**src/rtl/guess_scorer_if.sv**
```systemverilog
// Bulls-and-Cows scorer port bundle.
// Request/result signals shared by the driver and the scorer.
interface guess_scorer_if;
  logic        in_start;
  logic        in_new_game;
  logic [15:0] in_secret;
  logic [15:0] in_guess;
  logic [3:0]  out_A;
  logic [3:0]  out_B;
  logic        out_busy;
  logic        out_done;
  logic        out_err;
  logic        out_win;
  logic        out_lose;
  logic [3:0]  out_tries;

  modport master (
    output in_start, in_new_game, in_secret, in_guess,
    input  out_A, out_B, out_busy, out_done,
    input  out_err, out_win, out_lose, out_tries
  );

  modport slave (
    input  in_start, in_new_game, in_secret, in_guess,
    output out_A, out_B, out_busy, out_done,
    output out_err, out_win, out_lose, out_tries
  );
endinterface

```
**src/rtl/guess_scorer.sv**
```systemverilog
// Sequential Bulls-and-Cows scorer: one digit pair per cycle,
// plus guess validation, try counting and win/lose flags.
module guess_scorer #(
  parameter int unsigned MAX_TRIES = 10
) (
  input logic           clk,
  input logic           rst,
  guess_scorer_if.slave bus
);

  typedef enum logic [1:0] {IDLE, SCORE, DONE} state_t;

  localparam logic [3:0] MAX_T = 4'(MAX_TRIES);

  state_t      state_q, state_d;
  logic [3:0]  idx_q, idx_d;
  logic [15:0] sec_q, sec_d;
  logic [15:0] gue_q, gue_d;
  logic [2:0]  a_q, a_d;
  logic [2:0]  b_q, b_d;
  logic        dup_q, dup_d;
  logic        bad_q, bad_d;
  logic [3:0]  A_q, A_d;
  logic [3:0]  B_q, B_d;
  logic        err_q, err_d;
  logic        win_q, win_d;
  logic        lose_q, lose_d;
  logic [3:0]  tries_q, tries_d;
  logic        done_q, done_d;

  logic [3:0]  gi, gj, sj;
  logic [15:0] g;

  function automatic logic [3:0] dig(
    input logic [15:0] v,
    input logic [1:0]  p
  );
    logic [15:0] sh;
    sh = v >> {p, 2'b00};
    return sh[3:0];
  endfunction

  assign gi = dig(gue_q, idx_q[3:2]);
  assign gj = dig(gue_q, idx_q[1:0]);
  assign sj = dig(sec_q, idx_q[1:0]);
  assign g  = bus.in_guess;

  always_comb begin
    state_d = state_q;
    idx_d   = idx_q;
    sec_d   = sec_q;
    gue_d   = gue_q;
    a_d     = a_q;
    b_d     = b_q;
    dup_d   = dup_q;
    bad_d   = bad_q;
    A_d     = A_q;
    B_d     = B_q;
    err_d   = err_q;
    win_d   = win_q;
    lose_d  = lose_q;
    tries_d = tries_q;
    done_d  = 1'b0;
    // new_game aborts any state and wins over start
    if (bus.in_new_game) begin
      state_d = IDLE;
      tries_d = 4'd0;
      win_d   = 1'b0;
      lose_d  = 1'b0;
      err_d   = 1'b0;
      A_d     = 4'hF;
      B_d     = 4'hF;
    end else begin
      unique case (state_q)
        IDLE: begin
          if (bus.in_start && !win_q && !lose_q) begin
            sec_d   = bus.in_secret;
            gue_d   = bus.in_guess;
            a_d     = 3'd0;
            b_d     = 3'd0;
            dup_d   = 1'b0;
            idx_d   = 4'd0;
            bad_d   = (g[15:12] > 4'd9) || (g[11:8] > 4'd9)
                   || (g[7:4] > 4'd9) || (g[3:0] > 4'd9);
            state_d = SCORE;
          end
        end
        SCORE: begin
          if (gi == sj) begin
            if (idx_q[3:2] == idx_q[1:0]) a_d = a_q + 3'd1;
            else                          b_d = b_q + 3'd1;
          end
          if ((idx_q[3:2] < idx_q[1:0]) && (gi == gj)) dup_d = 1'b1;
          idx_d = idx_q + 4'd1;
          if (idx_q == 4'd15) state_d = DONE;
        end
        DONE: begin
          state_d = IDLE;
          done_d  = 1'b1;
          if (bad_q || dup_q) begin
            err_d = 1'b1;
            A_d   = 4'hF;
            B_d   = 4'hF;
          end else begin
            err_d   = 1'b0;
            A_d     = {1'b0, a_q};
            B_d     = {1'b0, b_q};
            tries_d = tries_q + 4'd1;
            win_d   = (a_q == 3'd4);
            lose_d  = (a_q != 3'd4) && (tries_q + 4'd1 == MAX_T);
          end
        end
        default: state_d = IDLE;
      endcase
    end
  end

  always_ff @(posedge clk) begin
    if (rst) begin
      state_q <= IDLE;
      idx_q   <= 4'd0;
      sec_q   <= 16'd0;
      gue_q   <= 16'd0;
      a_q     <= 3'd0;
      b_q     <= 3'd0;
      dup_q   <= 1'b0;
      bad_q   <= 1'b0;
      A_q     <= 4'hF;
      B_q     <= 4'hF;
      err_q   <= 1'b0;
      win_q   <= 1'b0;
      lose_q  <= 1'b0;
      tries_q <= 4'd0;
      done_q  <= 1'b0;
    end else begin
      state_q <= state_d;
      idx_q   <= idx_d;
      sec_q   <= sec_d;
      gue_q   <= gue_d;
      a_q     <= a_d;
      b_q     <= b_d;
      dup_q   <= dup_d;
      bad_q   <= bad_d;
      A_q     <= A_d;
      B_q     <= B_d;
      err_q   <= err_d;
      win_q   <= win_d;
      lose_q  <= lose_d;
      tries_q <= tries_d;
      done_q  <= done_d;
    end
  end

  assign bus.out_A     = A_q;
  assign bus.out_B     = B_q;
  assign bus.out_busy  = (state_q != IDLE);
  assign bus.out_done  = done_q;
  assign bus.out_err   = err_q;
  assign bus.out_win   = win_q;
  assign bus.out_lose  = lose_q;
  assign bus.out_tries = tries_q;

endmodule

```
**src/flat_wrapper.sv**
```systemverilog
// flat-port wrapper written by rule: the top's interface ports become plain ports
module guess_scorer_flat 
#(
  parameter int unsigned MAX_TRIES = 10
)
  (clk, rst, bus_in_start, bus_in_new_game, bus_in_secret, bus_in_guess, bus_out_A, bus_out_B, bus_out_busy, bus_out_done, bus_out_err, bus_out_win, bus_out_lose, bus_out_tries);
  guess_scorer_if bus_i ();
  input logic clk;
  input logic rst;
  input wire logic [$bits(bus_i.in_start)-1:0] bus_in_start;
  input wire logic [$bits(bus_i.in_new_game)-1:0] bus_in_new_game;
  input wire logic [$bits(bus_i.in_secret)-1:0] bus_in_secret;
  input wire logic [$bits(bus_i.in_guess)-1:0] bus_in_guess;
  output wire logic [$bits(bus_i.out_A)-1:0] bus_out_A;
  output wire logic [$bits(bus_i.out_B)-1:0] bus_out_B;
  output wire logic [$bits(bus_i.out_busy)-1:0] bus_out_busy;
  output wire logic [$bits(bus_i.out_done)-1:0] bus_out_done;
  output wire logic [$bits(bus_i.out_err)-1:0] bus_out_err;
  output wire logic [$bits(bus_i.out_win)-1:0] bus_out_win;
  output wire logic [$bits(bus_i.out_lose)-1:0] bus_out_lose;
  output wire logic [$bits(bus_i.out_tries)-1:0] bus_out_tries;
  assign bus_i.in_start = bus_in_start;
  assign bus_i.in_new_game = bus_in_new_game;
  assign bus_i.in_secret = bus_in_secret;
  assign bus_i.in_guess = bus_in_guess;
  assign bus_out_A = bus_i.out_A;
  assign bus_out_B = bus_i.out_B;
  assign bus_out_busy = bus_i.out_busy;
  assign bus_out_done = bus_i.out_done;
  assign bus_out_err = bus_i.out_err;
  assign bus_out_win = bus_i.out_win;
  assign bus_out_lose = bus_i.out_lose;
  assign bus_out_tries = bus_i.out_tries;
  guess_scorer #(.MAX_TRIES(MAX_TRIES)) u_core (.clk(clk), .rst(rst), .bus(bus_i));
endmodule
```
**config.mk**
```make
export PLATFORM = asap7
export DESIGN_NAME = guess_scorer_flat
export DESIGN_NICKNAME = d
export VERILOG_FILES = /design/src/rtl/guess_scorer_if.sv /design/src/rtl/guess_scorer.sv /design/src/flat_wrapper.sv
export SDC_FILE = /design/constraint.sdc
export NUM_CORES = 1
export LEC_CHECK = 0
export BUFFER_PORTS_ARGS = -buffer_cell BUFx4_ASAP7_75t_R
export CORE_ASPECT_RATIO = 0.6
export CORE_MARGIN = 2.5
export CORE_UTILIZATION = 58
export CORNER = WC
export DETAILED_ROUTE_END_ITERATION = 8
export GPL_TIMING_DRIVEN = 0
export PLACE_DENSITY = 0.82
export SETUP_SLACK_MARGIN = 10.0
export SLEW_MARGIN = 40
export SYNTH_ARGS = -nofsm -noshare
export SYNTH_HDL_FRONTEND = slang
export SYNTH_SLANG_ARGS = --single-unit
```
**constraint.sdc**
```tcl
# times in ps, capacitances in fF
create_clock -name clk -period 570 [get_ports clk]
set_clock_uncertainty 10 [all_clocks]
set_input_delay 28.5 -clock clk [delete_from_list [all_inputs] [get_ports clk]]
set_output_delay 28.5 -clock clk [all_outputs]
set_load 1 [all_outputs]
```
# After elaboration in Yosys (flattened, before gate mapping)
# Cells that the tools add are included.
totals:
  ff_bits: 62
  mem_count: 0
  ram_bits: 0
  inputBits: 36
  rom_bits: 0
  latch_bits: 0
op_classes:
  bitwise: 2
  mul: 0
  n_addsub: 4
  magnitude_cmp: 5
  n_mux: 19
  eq_ne: 15
  n_reduce_logical: 21
  shifts: 3
  div: 0
ops:
  columns: ["cell", "count"]
  rows:
  - ["$shr 16x4->4", 3]
  - ["$gt 4x4->1 const B", 4]
  - ["$mux 3", 5]
  - ["$mux 4", 3]
  - ["$pmux 3 s2", 2]
  - ["$ne 2x1->1 const B", 5]
  - ["$reduce_and 5->1", 2]
  - ["$add 4x1->4 const B", 2]
  - ["$eq 4x4->1", 2]
  - ["$eq 4x4->1 const B", 2]
  - ["$pmux 4 s2", 1]
  - ["$add 3x1->3 const B", 2]
  - ["$reduce_and 3->1", 2]
  - ["$logic_and 1x1->1", 4]
  - ["$logic_or 1x1->1", 4]
  - ["$mux 1", 4]
  - ["$mux 2", 2]
  - ["$pmux 2 s2", 1]
  - ["$reduce_and 2->1", 2]
  - ["$reduce_and 4->1", 1]
  - ["$reduce_bool 2->1", 2]
  - ["$eq 3x3->1 const B", 1]
  - ["$ne 3x3->1 const B", 1]
  - ["$eq 2x1->1 const B", 1]
  - ["9 further kinds", 11]

# Longest topological paths before layout
# Gate-level depths: netlist of run 1.
logic_depth:
  ltp_word: 5
  ltp_mapped: 11

# Worst setup path after synthesis of run 1
# OpenSTA, ideal clock, no wires.
synth_timing:
  path_kind: "register to register"
  startpoint: "register u_core.idx_q[2]"
  endpoint: "register u_core.a_q[1]"
  stages_incl_launch_ff: 11
  path_buffers: 3
  t_arrival_ps: 449.4
  required_time_ps: 532.7
  slack_ps: 83.3
  cell_sequence: "DFFHQNx1 > BUFx12f > NAND2x1 > OA211x2 > AOI21x1 > XNOR2x1 > AND4x1 > BUFx6f > AO21x1 > AO32x1 > BUFx3"
synth_between:
  elab_chain_len: 4
  word_cells_on_any_way: 6
synth_lines:
  columns: ["element", "line_no", "rtl"]
  rows:
  - ["from (decl)", "guess_scorer.sv:16", "logic [3:0] idx_q, idx_d;"]
  - ["from (signal assigned)", "guess_scorer.sv:137", "idx_q <= idx_d;"]
  - ["$shr 16x4->4", "guess_scorer.sv:39", "sh = v >> {p, 2'b00};"]
  - ["$eq 4x4->1", "guess_scorer.sv:89", "if (gi == sj) begin"]
  - ["$ne 2x1->1 (no line)", null, null]
  - ["$reduce_and 5->1 (no line) (*)", null, null]
  - ["to (signal assigned)", "guess_scorer.sv:124", "a_q <= 3'd0;"]
  - ["to (signal assigned)", "guess_scorer.sv:140", "a_q <= a_d;"]
  - ["to (decl)", "guess_scorer.sv:19", "logic [2:0] a_q, a_d;"]
# Mark *: on every way between the ends. The rest lies on a longest branch, timed or not.
# A chain may end at the register's enable or synchronous reset.

# Worst setup path in the final report of run 1
layout_timing:
  startpoint: "register u_core.idx_q[0]"
  endpoint: "register u_core.a_q[1]"
# The elaborated chain is that of the path after synthesis.

==> impl_metrics.csv, run 1 <==
group,metric,value,unit
setup_path,worst-path-buf-inv,3,
worst_hold_path,min_from,"rst",
clock_network,cts_resized,0,
clock_network,clockRootBuffer,"BUFx4",
pwr,power_switching,0.0559,mW
setup_path,r2r_start,"u_core.idx_q[0]",
timing,fin_tns_setup,0,ps
global_route,grt_max_degree,11,
global_route,first_global_vias,3435,
setup_path,cp-end-kind,"flip-flop",
setup_path,critPathSlowestCell,"DFFHQNx1",
worst_hold_path,worstHoldPathType,"in -> reg",
drt,vias,3747,
synth,syn-cell-area,50.4,µm²
global_route,grt_pass1_wl,1730,µm
setup_path,reg2reg_to,"u_core.a_q[1]",
setup_path,worst_setup_path_start_kind,"flip-flop",
finish,syn_to_final_growth,17.3,%
pwr,finalPower,0.225,mW
pwr,power.density,3810,nW/µm²
flow_run,max_cap_viol_count,0,
clock_network,postCtsSetupBuffers,0,
global_route,grt-ovfl-total,0,
setup_path,r2r_slack,49,ps
timing,worstMarginPinSlew,120,ps
outcome,status,"completed",
clock_network,holdBufCountCts,4,
floorplanning,die_x,17.0,µm
setup_path,crit_chain,"INVx1, OA211x2, NOR2x1, XNOR2x1, AND4x1, BUFx6f, AO21x1, AO32x1, BUFx3",
floorplanning,dieArea,208,µm²
pwr,pwr-share-clk,34.2,%
timing,min_period_over_period,91.4,%
drt,antenna_left,0,
synth,ys_warn_count,1,
setup_path,r2r_cells,9,
setup_path,required,633,ps
setup_path,worstPathArrival,584,ps
timing,fmax,1.92,GHz
clock_network,clkLatencyLatePin,91,ps
finish,diodes,0,
drt,drtIter0Drc,80,
clock_network,cts_tree,"done",
finish,drive_above_1_share,48.4,%
clock_network,clockBufferDepth,2,
drt,drc,0,
worst_hold_path,whs_path_depth,4,
floorplanning,core_area,80.9,µm²
floorplanning,start_util,62.2,%
floorplanning,io_pins,53,
synth,ys_ff_latch,61,
clock_network,clk_pin_slew,31,ps
finish,nNetsFinal,517,
place,routabilityCongestion,0.566,
finish,layout_common_cells,"61 x BUFx4, 61 x DFFHQNx1, 55 x BUFx2, 52 x OA211x2, 50 x INVx1",
clock_network,htreeDepth,3,
worst_hold_path,hold_end,"u_core.idx_q[0]",
timing,max_slew_margin,62.6,%
clock_network,cts_buffers,9,
finish,fillers,441,
timing,hold_violations,0,
drt,drt-total-wl,1120,µm
timing,min_period,521,ps
timing,finalSetupViolCount,0,
synth,syn_inst,415,
synth,synth_nets,451,
setup_path,max_stage_delay,106,ps
pwr,combPwrFrac,17.9,%
synth,avgSynthCellArea,0.121,µm²
pwr,power_frac_seq,47.9,%
timing,slew_violations,0,
place,post-place-ws,57.6,ps
setup_path,path_max_fanout,10,
floorplanning,dieHeight,12.2,µm
pwr,p_int,0.168,mW
setup_path,cp_top_family,"compound AO/OA/AOI/OAI gates",
synth,synth_cell_types,34,
pwr,p_leak,825,nW
setup_path,worstSetupPathType,"reg -> reg",
pwr,switching_share,24.8,%
floorplanning,rows,25,
place,port_buffers,51,
global_route,track_usage,6.64,%
timing,fin_ws,48.8,ps
drt,post_drt_wl_per_cell,2.08,µm
synth,ys_seq_area_share,35.3,%
drt,avgViaCountPerCell,6.99,
clock_network,numClockSinks,61,
drt,firstDrtPassIters,3,
place,post-dp-hpwl,871,µm
pwr,peakVddDrop,0.00101,V
timing,rsz0062_at_grt,"false",
synth_stat cells:
cell type	instances	area share, %
DFFHQNx1	61	35
AND5x2	1	0.58
AOI211x1	1	0.35
AND2x2	9	1.6
OR3x1	5	0.87
BUFx6f	5	1.4
AO32x1	1	0.23
XOR2x1	1	0.35
OR2x2	20	3.5
BUFx12f	1	0.52
OA21x2	11	2.2
AO21x1	24	4.2
BUFx3	4	0.69
NOR2x1	18	3.1
INVx1	50	4.3
AND3x1	11	1.9
AO211x2	1	0.46
AO221x1	1	0.29
AND5x1	1	0.23
OR4x1	1	0.20
XNOR2x2	7	2.2
OAI21x1	5	1.2
BUFx4	1	0.20
XOR2x2	1	0.32
AND4x1	8	1.6
BUFx2	50	7.2
AOI221x1	1	0.41
AND4x2	1	0.23
NAND2x1	47	8.2
OR5x1	2	0.46
XNOR2x1	3	1.0
OA211x2	52	12
AOI21x1	3	0.69
AO22x1	7	1.8
cells by family (layout without fill, tap and decap cells):
logic type             count (synthesis)  after routing  share of synthesized area, %
flip-flops                            61             61                          35.3
AO/OA/AOI/OAI                        107            107                          23.9
XOR/XNOR                              12             12                          3.94
AND/OR/NAND/NOR                      124            124                          22.4
buffers and inverters                111            182                          14.4
area by class of cell:
class | instances | area (µm²) | share of cell area (%)
clock inverters | 2 | 0.146 | 0.247
plain buffers | 61 | 5.09 | 8.61
flip-flops and latches | 61 | 17.8 | 30.1
repair buffers | 55 | 5.50 | 9.30
clock buffers | 14 | 1.63 | 2.76
inverters | 50 | 2.19 | 3.70
well taps | 50 | 1.46 | 2.47
multi-input cells | 243 | 25.3 | 42.8
flip-flops by register name, summed over array words and instances, names as in the netlist:
| name | flops |
|---|---|
| u_core.bus.out_B | 4 |
| u_core.bus.out_tries | 4 |
| u_core.bus.out_A | 3 |
| u_core.idx_q | 4 |
| u_core.gue_q | 16 |
| u_core.bus.out_lose | 1 |
| u_core.bad_q | 1 |
| u_core.state_q | 2 |
| u_core.bus.out_err | 1 |
| u_core.b_q | 3 |
| u_core.sec_q | 16 |
| u_core.bus.out_win | 1 |
| u_core.dup_q | 1 |
| u_core.bus.out_done | 1 |
| u_core.a_q | 3 |
stage by stage:
stage	cells	utilization (%)	hold WS, ps	instance area, µm²
floorplan	415	-	34.7	50.4
global placement	516	70.5	70.9	57.0
detailed placement	516	70.5	74.8	57.0
CTS	536	73.0	6.96	59.1
global route	536	73.0	6.68	59.1
finish	536	73.0	8.99	59.1
worst max-delay path by stage:
stage | start | to | slack [ps] | depth (start not counted)
global route | u_core.idx_q[0] | u_core.a_q[1] | 35 | 9
global placement | u_core.idx_q[0] | u_core.a_q[1] | 56 | 9
CTS | u_core.idx_q[0] | u_core.a_q[1] | 55 | 9
detailed placement | u_core.idx_q[0] | u_core.a_q[1] | 58 | 9
floorplan | u_core.idx_q[2] | u_core.a_q[1] | 83 | 10
finish | u_core.idx_q[0] | u_core.a_q[1] | 49 | 9
worst register-to-register path, delay by kind of cell, from the launching register on:
family / cells / stage delay, ps
AO/OA/AOI/OAI: 3 / 153
XOR/XNOR: 1 / 35
buffers and inverters: 3 / 124
flip-flops: 1 / 106
AND/OR/NAND/NOR: 2 / 76
power groups by stage:
| stage | sequential (mW) | clock, mW | combinational, mW |
|---|---|---|---|
| after floorplan | 0.111 | 0 | 0.0304 |
| after global placement | 0.111 | 0 | 0.0390 |
| after detailed placement | 0.111 | 0 | 0.0395 |
| after CTS | 0.108 | 0.0769 | 0.0400 |
| after global routing | 0.108 | 0.0812 | 0.0420 |
| final | 0.108 | 0.0770 | 0.0402 |
layer usage:
layer / up-vias / GRT usage (%) / wire (µm)
M7: - / 0 / 0
M2: 1976 / 15.9 / 446
M6: 0 / 0 / 0
M4: 45 / 3.33 / 150
M1: 1484 / - / -
M3: 242 / 11.1 / 464
M5: 0 / 2.21 / 53
Power figures use the tool's default switching activity.
==> run 2, diff against run 1 <==
CORE_UTILIZATION = 60   (was 58)
CTS_BUF_LIST = BUFx4_ASAP7_75t_R BUFx8_ASAP7_75t_R   (was default)
PLACE_DENSITY = 0.84   (was 0.82)
RECOVER_POWER = 25   (was default)
==> run 2 against run 1 <==
  * Count of clock-buffer cells in the layout stayed put
  * Sequential power hardly changed
  * Critical endpoint unchanged
  * Clock power is 10% lower
  * Flip-flop and latch count stayed put
  * First-iteration DRC count is 56% higher
  * Critical path depth stayed put
  * Largest cell class unchanged
  * Core utilization is 1.0 points higher
  * Combinational power hardly changed
  * Sequential share of layout area is 0.12 points higher
  * Global-route usage hardly changed
  * Register-to-register slack worse by 7 ps
  * Wire length is 0.63% lower
==> impl_metrics.csv, run 2 (synthesized netlist as in run 1, its figures left out) <==
group,metric,value,unit
clock_network,clockBufferDepth,2,
setup_path,cp.depth,9,
floorplanning,core_area,79.5,µm²
pwr,power.density,3690,nW/µm²
timing,fin_ws,42.1,ps
pwr,pwr-share-clk,31.8,%
setup_path,critPathSlowestCell,"DFFHQNx1",
place,post-place-ws,53.7,ps
setup_path,worst_setup_path_start_kind,"flip-flop",
drt,avgViaCountPerCell,7.08,
clock_network,postCtsSetupBuffers,0,
clock_network,cts_buffers,9,
finish,ff_latch_area,17.8,µm²
floorplanning,dieHeight,12.1,µm
finish,multiInputGateArea,25.3,µm²
floorplanning,rows,25,
drt,drc,0,
timing,hold_violations,0,
place,port_buffers,51,
finish,fillers,414,
flow_run,max_cap_viol_count,0,
finish,layout_common_cells,"66 x BUFx4, 61 x DFFHQNx1, 54 x BUFx2, 52 x OA211x2, 50 x INVx1",
floorplanning,start_util,63.4,%
drt,route.m3.wl,460,µm
timing,min_period_over_period,92.6,%
timing,min_period,528,ps
pwr,power_frac_seq,49.7,%
clock_network,clockRootBuffer,"BUFx4",
global_route,grt_pass1_wl,1730,µm
clock_network,clk_pin_slew,31,ps
floorplanning,die_x,16.8,µm
timing,slew_violations,0,
timing,worstMarginPinSlew,114,ps
global_route,grt-ovfl-total,0,
drt,post_drt_wl_per_cell,2.07,µm
pwr,combPwrFrac,18.5,%
global_route,track_usage,6.65,%
clock_network,cts_tree,"done",
drt,firstDrtPassIters,3,
pwr,p_leak,820,nW
setup_path,worstPathArrival,590,ps
timing,fin_tns_setup,0,ps
setup_path,path_max_fanout,10,
pwr,peakVddDrop,0.000943,V
clock_network,htreeDepth,3,
finish,final_common_cell,"BUFx4",
setup_path,crit_chain,"INVx1, OA211x2, NOR2x1, XNOR2x1, AND4x1, BUFx6f, AO21x1, AO32x1, BUFx3",
place,routabilityCongestion,0.546,
pwr,power_switching,0.0539,mW
drt,drtIter0Drc,125,
clock_network,numClockSinks,61,
worst_hold_path,whs_path_depth,4,
floorplanning,io_pins,53,
floorplanning,dieArea,204,µm²
place,post-dp-hpwl,861,µm
worst_hold_path,worstHoldPathType,"in -> reg",
timing,max_slew_margin,64.2,%
finish,drive_above_1_share,48.4,%
drt,vias,3793,
drt,drt-total-wl,1110,µm
timing,fmax,1.89,GHz
drt,m4WireLength,171,µm
clock_network,cts_resized,0,
outcome,status,"completed",
pwr,switching_share,24.8,%
global_route,first_global_vias,3535,
finish,nNetsFinal,517,
setup_path,cp-end-kind,"flip-flop",
pwr,p_int,0.162,mW
finish,syn_to_final_growth,16.9,%
finish,diodes,0,
finish,reg_top3,"u_core.gue_q (16), u_core.sec_q (16)",
global_route,grt_max_degree,11,
clock_network,clkLatencyLatePin,90,ps
drt,m2_length,416,µm
setup_path,worst-path-buf-inv,3,
drt,antenna_left,0,
setup_path,r2r_cells,9,
finish,fin_util,74.1,%
setup_path,required,633,ps
timing,finalSetupViolCount,0,
setup_path,worstSetupPathType,"reg -> reg",
setup_path,max_stage_delay,104,ps
timing,rsz0062_at_grt,"false",
pwr,finalPower,0.217,mW
setup_path,cp_top_family,"compound AO/OA/AOI/OAI gates",
## run 2: cell count changes in the layout (fill, tap and decap cells not counted)
cell | previous run | this run
BUFx4f | 2 | 0
INVx2 | 0 | 2
BUFx4 | 61 | 66
INVx3 | 2 | 0
BUFx2 | 55 | 54
BUFx10 | 2 | 0
## run 2: repair_timing
| action | in CTS | in global routing |
|---|---|---|
| setup endpoints to repair | 0 | 0 |
| endpoints found under the hold margin | 6 | 1 |
| hold buffers | 3 | 1 |
## run 2: final timing paths
| check | from | to | slack [ps] |
|---|---|---|---|
| min reg2reg | u_core.a_q[2] | u_core.a_q[2] | 81 |
| max | u_core.idx_q[0] | u_core.a_q[1] | 42 |
| max reg2reg | u_core.idx_q[0] | u_core.a_q[1] | 42 |
| min | rst | u_core.idx_q[0] | 7 |
## run 2: metal layers
metal,track usage (%),vias up,share of wire (%)
M1,-,1485,-
M2,15.3,1995,38
M3,11.4,263,42
M4,3.62,50,15
M5,2.38,0,5.3
M6,0,0,0
M7,0,-,0
## run 2: power groups by stage
stage               clock network, mW  registers (mW)  logic, mW
finish                         0.0691           0.108     0.0401
global route                   0.0728           0.108     0.0419
CTS                            0.0693           0.108     0.0399
detailed placement                  0           0.111     0.0394
global placement                    0           0.111     0.0389
floorplan                           0           0.111     0.0304
## run 2: cell type report
cell class	instances	area share, %
repair buffers	55	9.34
inverters	50	3.72
multi-input cells	243	43.0
clock inverters	2	0.198
flip-flops and latches	61	30.2
well taps	50	2.48
clock buffers	14	2.43
plain buffers	61	8.65
## run 2: worst min-delay path, cell delays in order
cell    delay [ps]
BUFx2           19
BUFx2           41
AO21x1          30
INVx1           11
## run 2: per-stage QoR
step           hold slack (ps)  instances  instance area (µm²)
2_1_floorplan             34.7        415                 50.4
3_3_place_gp              70.9        516                 57.0
3_5_place_dp              72.3        516                 57.0
4_1_cts                  0.252        535                 58.8
5_1_grt                   4.39        536                 58.9
6_report                  6.97        536                 58.9
